### src/rtl/serial_add_pkg.sv
`default_nettype none
// ============================================================================
//  Module      : serial_add_pkg
//  Description : Shared state encoding and default width for the bit-serial
//                addition sequencer.
//  Revision    : 1.0
// ============================================================================
package serial_add_pkg;

    localparam int SA_WIDTH = 8;

    typedef enum logic [1:0] {
        IDLE  = 2'd0,
        SHIFT = 2'd1,
        DONE  = 2'd2
    } sa_state_t;

endpackage : serial_add_pkg
`default_nettype wire

### src/rtl/fulladd.sv
`default_nettype none
// ============================================================================
//  Module      : fulladd
//  Description : Single-bit full adder cell.
//  Revision    : 1.0
// ============================================================================
module fulladd (
    input  logic i_a,
    input  logic i_b,
    input  logic i_cin,
    output logic o_s,
    output logic o_c
);

    assign o_s = i_a ^ i_b ^ i_cin;
    assign o_c = (i_a & i_b) | (i_cin & (i_a ^ i_b));

endmodule : fulladd
`default_nettype wire

### src/rtl/serial_add_ctrl.sv
`default_nettype none
// ============================================================================
//  Module      : serial_add_ctrl
//  Description : Bit-serial adder sequencer; one shared full adder processes
//                one operand bit per tick, LSB first, sum built up MSB-side.
//  Revision    : 1.0
// ============================================================================
module serial_add_ctrl
    import serial_add_pkg::*;
#(
    parameter int WIDTH = SA_WIDTH
) (
    input  logic                       clk,
    input  logic                       reset,
    input  logic                       tick,
    input  logic                       start,
    input  logic                       clear,
    input  logic [WIDTH-1:0]           a,
    input  logic [WIDTH-1:0]           b,
    output logic [WIDTH-1:0]           sum,
    output logic                       cout,
    output logic                       busy,
    output logic                       done,
    output logic [$clog2(WIDTH+1)-1:0] bits_done
);

    localparam int                  c_bw   = $clog2(WIDTH+1);
    localparam logic [c_bw-1:0]     c_last = c_bw'(WIDTH-1);

    sa_state_t          r_state;
    sa_state_t          w_state_nxt;
    logic [WIDTH-1:0]   r_op_a;
    logic [WIDTH-1:0]   r_op_b;
    logic [WIDTH-1:0]   r_sum;
    logic               r_carry;
    logic [c_bw-1:0]    r_bits;
    logic               w_fa_s;
    logic               w_fa_c;
    logic               w_load;
    logic               w_step;

    fulladd u_fulladd (
        .i_a   (r_op_a[0]),
        .i_b   (r_op_b[0]),
        .i_cin (r_carry),
        .o_s   (w_fa_s),
        .o_c   (w_fa_c)
    );

    // clear dominates both a new start and a pending step
    assign w_load = !clear && start && ((r_state == IDLE) || (r_state == DONE));
    assign w_step = !clear && tick && (r_state == SHIFT);

    always_comb begin
        w_state_nxt = r_state;
        if (clear) begin
            w_state_nxt = IDLE;
        end else begin
            case (r_state)
                IDLE:    if (start) w_state_nxt = SHIFT;
                SHIFT:   if (tick && (r_bits == c_last)) w_state_nxt = DONE;
                DONE:    if (start) w_state_nxt = SHIFT;
                default: w_state_nxt = IDLE;
            endcase
        end
    end

    always_ff @(posedge clk or posedge reset) begin
        if (reset) begin
            r_state <= IDLE;
        end else begin
            r_state <= w_state_nxt;
        end
    end

    always_ff @(posedge clk or posedge reset) begin
        if (reset) begin
            r_op_a  <= '0;
            r_op_b  <= '0;
            r_sum   <= '0;
            r_carry <= 1'b0;
            r_bits  <= '0;
        end else if (clear) begin
            r_sum   <= '0;
            r_carry <= 1'b0;
            r_bits  <= '0;
        end else if (w_load) begin
            r_op_a  <= a;
            r_op_b  <= b;
            r_sum   <= '0;
            r_carry <= 1'b0;
            r_bits  <= '0;
        end else if (w_step) begin
            r_op_a  <= {1'b0, r_op_a[WIDTH-1:1]};
            r_op_b  <= {1'b0, r_op_b[WIDTH-1:1]};
            r_sum   <= {w_fa_s, r_sum[WIDTH-1:1]};
            r_carry <= w_fa_c;
            r_bits  <= r_bits + c_bw'(1);
        end
    end

    assign sum       = r_sum;
    assign cout      = r_carry;
    assign bits_done = r_bits;
    assign busy      = (r_state == SHIFT);
    assign done      = (r_state == DONE);

endmodule : serial_add_ctrl
`default_nettype wire

### config.mk
export PLATFORM = ihp-sg13g2
export DESIGN_NAME = serial_add_ctrl
export DESIGN_NICKNAME = d
export VERILOG_FILES = /design/src/rtl/serial_add_pkg.sv /design/src/rtl/fulladd.sv /design/src/rtl/serial_add_ctrl.sv
export SDC_FILE = /design/constraint.sdc
export NUM_CORES = 1
export LEC_CHECK = 0
export BUFFER_PORTS_ARGS = -buffer_cell sg13g2_buf_2
export CAP_MARGIN = 20
export CELL_PAD_IN_SITES_DETAIL_PLACEMENT = 1
export CELL_PAD_IN_SITES_GLOBAL_PLACEMENT = 2
export CORE_MARGIN = 20
export CORE_UTILIZATION = 37
export CTS_CLUSTER_SIZE = 8
export DETAILED_ROUTE_END_ITERATION = 10
export HOLD_SLACK_MARGIN = 0.02
export PLACE_DENSITY_LB_ADDON = 0.1
export SYNTH_ARGS = -nofsm -noshare
export SYNTH_HDL_FRONTEND = slang
export SYNTH_SLANG_ARGS = --single-unit
export TNS_END_PERCENT = 10
### constraint.sdc
create_clock -name clk -period 1.3 [get_ports clk]
set_input_delay 0.195 -clock clk [delete_from_list [all_inputs] [get_ports clk]]
set_output_delay 0.195 -clock clk [all_outputs]
set_load 0.02 [all_outputs]
==> metrics.csv, run 1 <==
metric,value,unit
initial core utilization,39.9,%
row cnt,23,
"Period Utilization, post-route",86.4,%
layout cell share with drive strength beyond 1,22.1,%
clock insertion delay at the later pin of the skew report,0.23,ns
Wirelength per Cell,27.6,um
Worst Min Path Start,a[7],
number of diodes,0,
fmax,0.890,GHz
CTS H-tree depth,3,
DRT iter0 DRCs,104,
largest net degree at the start of global routing,9,
Setup Viol. Count Final,0,
vias per cell,6.39,
unrepaired setup endpoints after global routing,false,
GP Congestion,0.497,
hold depth,3,
Synth area leaders,"dfrbpq_1 (47%), and3_1 (11%), a221oi_1 (6.3%), or3_1 (5.1%), o21ai_1 (4.5%)",
Placed Area,3550,um^2
syn_nets,207,
drt pass-1 iters,4,
# Taps,0,
Critical Path RT,1.11,ns
Hold Crit Class,primary input to flip-flop,
Place WS,0.189,ns
Final ANT Viol Nets,0,
grt ovf,0,
Slew HR,90.6,%
top cell type's share of synthesized area,47.3,%
first-pass GRT wire length,10800,um
die area,17700,um^2
FF-to-FF setup slack,0.27,ns
initial antenna violation count,0,
Synth Warn #,1,
via count,1560,
Tot GR Track Use,5.50,%
postcts setup bufs,0,
Post-Synthesis Cells,186,
R2R cell count,4,
total core area,8050,um^2
pins over their fanout limit,0,
Synth cell types,24,
final max-slew violation count,0,
vias in the first global route,1690,
Power Dens Cells,623,nW/um^2
final cell utilization of the core,45.7,%
die width,133,um
Syn Std Cell Area,3210,um^2
"most common cell after layout, fill and taps aside",buf_2,
Final min period,1.12,ns
Clock Sinks,31,
worst r2r src,r_state[0]$_DFFE_PP0P_,
port bufs,35,
Final #Nets,266,
clk_skew,0.00628,ns
worst-path maximum fanout,8,
r2r endpoint,r_op_b[6]$_DFFE_PP0P_,
startpoint types,flip-flop,
Slew @ Worst Pin,0.237,ns
most frequent cells in the layout,"buf_2 (39), dfrbpq_1 (31), and3_1 (27)",
crit-path most repeated cell,buf_2,
maximum vdd drop,3880,uV
"FF+latch count, synth",31,
CP arrival,0.93,ns
DRC Markers,0,
CTS resizes,0,
WHS Endpoint,r_op_a[7]$_DFFE_PP0P_,
crit path max-delay cell type,nor2b_2,
worst setup path class,flip-flop to primary output,
CTS Hold Bufs,0,
setup_tns,0,ns
CTS buffer count,9,
outcome,"finished, final reports clean",
Synth Area per Inst,17.3,um^2
synth-to-layout area growth,14.6,%
Max-cap violations,0,
clock transition at the registers of the reported paths,0.04,ns
CTS tree,done,
register area share after synthesis,47.3,%
Routed WL,6740,um
PnR worst setup slack,0.177,ns
Critical Path End Type,primary output,
Leak Pwr,267,nW
Slowest Stage Delay on Critical Path,0.22,ns
Max Root-Sink Buffers,2,
critical-path cell list,"nor2b_2, buf_2, buf_2",
Final Hold Fails,0,
CTS root buffer,buf_4,
Detailed Place HPWL,5230,um
Chip Height,133,um
top cell type by total area after synthesis,dfrbpq_1,
design area,3680,um^2
I/O pin cnt,36,
worst max-delay path: cells and delay by family (launching register included):
kind                   cells  cell delay, ns
buffers and inverters      2            0.27
DFF                        1            0.21
and+or+nand+nor            1            0.22
through the flow:
| stage | std cells | total power, mW | hold slack [ns] |
|---|---|---|---|
| 2_1_floorplan | 186 | 1.73 | 0.279 |
| 3_3_place_gp | 234 | 1.81 | 0.292 |
| 3_5_place_dp | 234 | 1.82 | 0.298 |
| 4_1_cts | 244 | 2.31 | 0.142 |
| 5_1_grt | 244 | 2.39 | 0.136 |
| 6_report | 244 | 2.29 | 0.146 |
routing by layer:
layer	vias up	wire length, um	global-route usage [%]
Metal3	18	2990	8.44
Metal4	0	53	0
Metal2	735	3690	14.3
Metal5	-	0	0
Metal1	807	-	-
sequential cells by signal, summed over array words and instances (netlist names):
name and flops:
r_op_a 8, r_op_b 8, sum 8, bits_done 4, r_state 2, cout 1
synthesized netlist by cell type:
cell	count
inv_1	22
dfrbpq_1	31
xnor2_1	2
nor2b_2	2
nand2_1	3
nand4_1	8
nand2b_1	2
a22oi_1	1
nand3b_1	2
or3_1	13
nand2_2	1
a21oi_1	1
mux2_1	3
and3_1	27
nand3_1	9
nor2_1	1
o21ai_1	16
buf_8	6
and2_1	3
buf_1	2
nor3_1	4
a221oi_1	14
buf_2	11
nor2b_1	2
layout make-up:
cell class	count	area, um^2
clock buffer	9	131
clock inverter	1	5.44
fill	580	4370
inverter	22	120
multi-input combinational	114	1320
sequential	31	1520
timing repair buffer	67	588
worst max-delay path by stage:
| stage | start | end | slack [ns] | cells after the start |
|---|---|---|---|---|
| final | r_state[0]$_DFFE_PP0P_ | busy | 0.18 | 3 |
| after global routing | r_state[0]$_DFFE_PP0P_ | busy | 0.09 | 3 |
| after CTS | r_state[0]$_DFFE_PP0P_ | busy | 0.15 | 3 |
| after detailed placement | start | r_op_a[3]$_DFFE_PP0P_ | 0.19 | 6 |
| after global placement | start | r_op_b[0]$_DFFE_PP0P_ | 0.22 | 6 |
| after floorplan | reset | bits_done[0]$_DFFE_PP0P_ | 0.36 | 1 |
cells by family (layout without fill, tap and decap cells):
| group | Yosys count | count (layout) | share of synthesized area [%] |
|---|---|---|---|
| simple gates | 77 | 77 | 27.0 |
| buf+inv | 41 | 99 | 11.7 |
| compound gates | 32 | 32 | 11.5 |
| flops | 31 | 31 | 47.3 |
| mux | 3 | 3 | 1.69 |
| xor+xnor | 2 | 2 | 0.903 |
report_power, final:
group | internal, mW | switching, mW
sequential | 1.45 | 0.0457
clock | 0.255 | 0.233
combinational | 0.141 | 0.170
total | 1.85 | 0.449
Power figures use the tool's default switching activity.
==> run 2: changes to the inputs <==
- CAP_MARGIN: 20 -> unset
- CORE_MARGIN: 20 -> 30
- REMOVE_ABC_BUFFERS: unset -> 1
==> run 2 against run 1 <==
  * Worst hold slack worse by 0.018 ns
  * Routed wire length up 6.3%
  * Non-clock buffer count fell by 1
  * Critical endpoint unchanged
  * Highest routed layer unchanged
  * Largest cell class unchanged
  * Clock skew shrank 0.0022 ns
  * Worst setup slack worse by 0.089 ns
==> metrics.csv, run 2 (same netlist as run 1, synthesis figures left out) <==
metric,value,unit
Final min period,1.21,ns
Routed WL,7170,um
Pint,1.85,mW
first-pass GRT wire length,11400,um
# Taps,0,
Critical Path RT,1.11,ns
drt pass-1 iters,4,
area of the multi-input gates,1320,um^2
total core area,8400,um^2
Filler cells,589,
startpoint types,flip-flop,
post-route insts no fill,243,
outcome,"finished, final reports clean",
dpl cells,233,
clock transition at the registers of the reported paths,0.04,ns
"Period Utilization, post-route",93.3,%
CTS resizes,0,
design area,3690,um^2
clk_skew,0.00405,ns
clock insertion delay at the later pin of the skew report,0.22,ns
overall power,2.30,mW
Slew HR,89.0,%
register area,1520,um^2
largest net degree at the start of global routing,9,
DRC Markers,0,
CTS tree,done,
Logic pwr share,14.0,%
PnR worst setup slack,0.0877,ns
wl on Metal2,4070,um
fmax,0.825,GHz
final max-slew violation count,0,
vias per cell,6.23,
Flop pwr share,65.0,%
worst-path maximum fanout,8,
Max Root-Sink Buffers,2,
CTS buffer count,9,
pins over their fanout limit,0,
Placed Area,3550,um^2
most frequent cells in the layout,"buf_2 (38), dfrbpq_1 (31), and3_1 (27)",
die width,153,um
Detailed Place HPWL,5600,um
Max-cap violations,0,
Final #Nets,265,
initial core utilization,38.2,%
Tot GR Track Use,4.35,%
Slew @ Worst Pin,0.277,ns
Metal4 Wirelength,15,um
NetSw,444,uW
grt ovf,0,
CTS Hold Bufs,0,
port bufs,35,
routed wl Metal3,3080,um
postcts setup bufs,0,
"most common cell after layout, fill and taps aside",buf_2,
final cell utilization of the core,43.9,%
Final Hold Fails,0,
Chip Height,153,um
Leak Pwr,292,nW
Hold Crit Class,primary input to flip-flop,
layout cell share with drive strength beyond 1,21.8,%
Final Hold Slack,0.128,ns
initial antenna violation count,0,
Clock power frac,21.1,%
Critical Path End Type,primary output,
Place WS,0.193,ns
Final ANT Viol Nets,0,
Power Dens Cells,622,nW/um^2
worst setup path class,flip-flop to primary output,
synth-to-layout area growth,14.9,%
vias in the first global route,1675,
sw frac,19.3,%
setup_tns,0,ns
Clock Sinks,31,
CTS root buffer,buf_4,
Wirelength per Cell,29.5,um
via count,1514,
CP arrival,1.02,ns
Setup Viol. Count Final,0,
maximum vdd drop,4360,uV
die area,23500,um^2
CTS H-tree depth,3,
unrepaired setup endpoints after global routing,false,
I/O pin cnt,36,
row cnt,24,
number of diodes,0,
DRT iter0 DRCs,98,
GP Congestion,0.486,
-- run 2: cell types whose count changed in the layout (fill, tap and decap cells not counted), sizes merged --
cell / change
buf: -1
-- run 2: routing by layer --
layer	track usage, %	vias up	part of all wire (%)
Metal2	11.3	704	57
Metal4	0	0	0.21
Metal1	-	804	-
Metal5	0	-	0
Metal3	6.59	6	43
-- run 2: power groups by stage --
stage	clock network, mW	logic [mW]	registers [mW]
after floorplan	0	0.188	1.50
after global placement	0	0.309	1.51
after detailed placement	0	0.321	1.51
after CTS	0.502	0.324	1.49
after global routing	0.547	0.360	1.50
final	0.484	0.321	1.49
-- run 2: path summary, 6_finish.rpt --
check / startpoint / end / slack (ns) / depth (start not counted)
worst min register to register: sum[3]$_DFFE_PP0P_ / sum[2]$_DFFE_PP0P_ / 0.30 / 2
worst max register to register: r_state[0]$_DFFE_PP0P_ / r_op_b[6]$_DFFE_PP0P_ / 0.20 / 5
worst min-delay path: clear / r_state[1]$_DFFE_PP0P_ / 0.13 / 2
max in group asynchronous: reset / r_op_b[3]$_DFFE_PP0P_ / 0.65 / 3
min in group asynchronous: reset / r_op_a[3]$_DFFE_PP0P_ / 0.32 / 2
worst max-delay path: r_state[0]$_DFFE_PP0P_ / busy / 0.09 / 4
-- run 2: critical path: stages, from the launching register on --
cell	delay, ns
dfrbpq_1	0.22
nor2b_2	0.25
buf_8	0.14
buf_8	0.08
buf_2	0.10
-- run 2: area by class of cell --
cell class,count,share of cell area (%)
sequential,31,41.2
multi-input combinational,114,35.7
inverter,22,3.24
timing repair buffer,66,16.2
clock buffer,9,3.54
clock inverter,1,0.147
==> run 3: changes to the inputs <==
- ABC_AREA: unset -> 1
- CORE_UTILIZATION: 37 -> 34
==> run 3 against run 2 <==
  * First-iteration DRC count is 68% lower
  * Worst hold slack improved by 0.0086 ns
  * Final area is 13% lower
  * Critical endpoint is now bits_done[0]$_DFFE_PP0P_
  * Largest cell class unchanged
  * Largest power group unchanged
==> metrics.csv, run 3 <==
metric,value,unit
outcome,"finished, final reports clean",
Power Dens Cells,709,nW/um^2
# Taps,0,
top cell type by total area after synthesis,dfrbpq_1,
die area,22200,um^2
Slew @ Worst Pin,0.222,ns
port bufs,35,
Max-cap violations,0,
top cell type's share of synthesized area,56.3,%
Filler cells,562,
"Buf+Inv Stages, Crit Path",2,
post-route insts no fill,225,
startpoint types,flip-flop,
register area share after synthesis,56.3,%
design area,3200,um^2
I/O pin cnt,36,
maximum vdd drop,7240,uV
crit path max-delay cell type,dfrbpq_1,
wl on Metal2,3440,um
clock transition at the registers of the reported paths,0.04,ns
Final min period,1.10,ns
Critical Path End Type,flip-flop,
PnR worst setup slack,0.197,ns
CTS buffer count,9,
via count,1262,
compound-gate portion of the synthesized area,8.08,%
die width,149,um
initial antenna violation count,0,
synth-to-layout area growth,18.6,%
Syn Std Cell Area,2700,um^2
"most common cell after layout, fill and taps aside",nand2_1,
Synth area leaders,"dfrbpq_1 (56%), nand2_1 (15%), nor2b_1 (5.4%), nand3_1 (4.4%), a21oi_1 (4.0%)",
"FF+latch count, synth",31,
Slew HR,91.2,%
largest net degree at the start of global routing,9,
Clock power frac,21.3,%
synth cell count leaders,"nand2_1 (54), dfrbpq_1 (31), nor2b_1 (16), nand3_1 (13)",
worst setup path class,flip-flop to flip-flop,
initial core utilization,34.9,%
setup_tns,0,ns
Slowest Stage Delay on Critical Path,0.23,ns
clock insertion delay at the later pin of the skew report,0.22,ns
Post-Synthesis Cells,171,
CP arrival,1.20,ns
DRT iter0 DRCs,31,
CTS tree,done,
Flop pwr share,67.5,%
routed wl Metal3,2600,um
grt ovf,0,
first-pass GRT wire length,9150,um
vias in the first global route,1353,
pins over their fanout limit,0,
FF-to-FF setup slack,0.20,ns
layout cell share with drive strength beyond 1,24.4,%
Metal4 Wirelength,14,um
Pint,1.84,mW
vias per cell,5.61,
"Period Utilization, post-route",84.9,%
Final ANT Viol Nets,0,
largest family of logic cells by synthesized area,simple AND/OR/NAND/NOR gates,
unrepaired setup endpoints after global routing,false,
Place WS,0.158,ns
CTS H-tree depth,3,
CTS root buffer,buf_4,
CTS resizes,0,
row cnt,23,
number of diodes,0,
most frequent cells in the layout,"nand2_1 (54), buf_2 (39), dfrbpq_1 (31)",
Placed Area,3060,um^2
Logic pwr share,11.2,%
"count leader, synth",nand2_1,
Synth Warn #,1,
Critical Path RT,1.40,ns
Tot GR Track Use,3.88,%
area share of and/or/nand/nor cells after synthesis,28.5,%
Wirelength per Cell,26.9,um
Top delay family on crit path,simple AND/OR/NAND/NOR gates,
Setup Viol. Count Final,0,
Final Hold Fails,0,
Synth cell types,19,
fmax,0.907,GHz
CTS Hold Bufs,0,
Detailed Place HPWL,4660,um
Routed WL,6050,um
sw frac,18.9,%
Synth Area per Inst,15.8,um^2
ys flop type,dfrbpq_1,
dpl cells,215,
critical-path cell list,"inv_2, nor3_2, nand2_2, buf_1, nand2_1, a21oi_1",
Leak Pwr,276,nW
NetSw,430,uW
final max-slew violation count,0,
Hold Crit Class,primary input to flip-flop,
clk_skew,0.00485,ns
register area,1520,um^2
Clock Sinks,31,
mux cell area share after synthesis,0,%
Max Root-Sink Buffers,2,
total core area,7720,um^2
Final #Nets,247,
drt pass-1 iters,4,
worst-path maximum fanout,7,
GP Congestion,0.489,
postcts setup bufs,0,
area of the multi-input gates,1030,um^2
Chip Height,149,um
post-synthesis xor/xnor area fraction,1.62,%
DRC Markers,0,
==> run 3: changes by cell type in the layout (fill, tap and decap cells not counted), sizes merged, moves of 9 or more <==
cell    change
and3       -27
nand2      +52
or3        -13
inv         -9
buf        -16
nor2b      +12
a221oi     -14
a21oi      +11
==> run 3: layout make-up <==
type,instances,share of cell area [%]
multi-input combinational,121,32.2
inverter,13,2.50
sequential,31,47.5
clock buffer,9,4.09
clock inverter,1,0.170
timing repair buffer,50,13.6
==> run 3: kinds of logic (layout without fill, tap and decap cells) <==
group / Yosys count / in the layout
xor gates and xnor gates: 3 / 3
DFF: 31 / 31
AOI/OAI and AO/OA: 24 / 24
and+or+nand+nor: 94 / 94
buffers and inverters: 19 / 73
==> run 3: tightest hold or removal path: cells and delay by family <==
family | cells | cell delay (ns)
and+or+nand+nor | 1 | 0.04
AOI/OAI and AO/OA | 1 | 0.04
buffers and inverters | 1 | 0.06
==> run 3: path summary, 6_finish.rpt <==
path                                             start                       end  cells after the start
worst min-delay path                              b[7]     r_op_b[7]$_DFFE_PP0P_                      3
min in group asynchronous                        reset  bits_done[0]$_DFFE_PP0P_                      2
worst max register to register  r_state[0]$_DFFE_PP0P_  bits_done[0]$_DFFE_PP0P_                      6
worst min register to register   r_op_a[6]$_DFFE_PP0P_     r_op_a[6]$_DFFE_PP0P_                      2
worst max-delay path            r_state[0]$_DFFE_PP0P_  bits_done[0]$_DFFE_PP0P_                      6
max in group asynchronous                        reset     r_op_b[2]$_DFFE_PP0P_                      3
==> run 3: metal layers <==
layer	part of all wire, %	up-vias	track usage (%)
Metal4	0.23	0	0
Metal1	-	677	-
Metal2	57	579	10.2
Metal3	43	6	5.82
Metal5	0	-	0
==> run 3: stage by stage <==
stage	power [mW]	hold WS (ns)	utilization [%]
2_1_floorplan	1.69	0.269	-
3_3_place_gp	1.78	0.281	39.6
3_5_place_dp	1.80	0.287	39.6
4_1_cts	2.29	0.130	41.4
5_1_grt	2.36	0.129	41.4
6_report	2.27	0.137	41.4
==> run 3: power by group through the flow <==
| stage | clock network (mW) | registers (mW) | logic (mW) |
|---|---|---|---|
| 2_1_floorplan | 0 | 1.54 | 0.153 |
| 3_3_place_gp | 0 | 1.54 | 0.243 |
| 3_5_place_dp | 0 | 1.54 | 0.255 |
| 4_1_cts | 0.497 | 1.53 | 0.258 |
| 5_1_grt | 0.532 | 1.54 | 0.287 |
| 6_report | 0.482 | 1.53 | 0.254 |
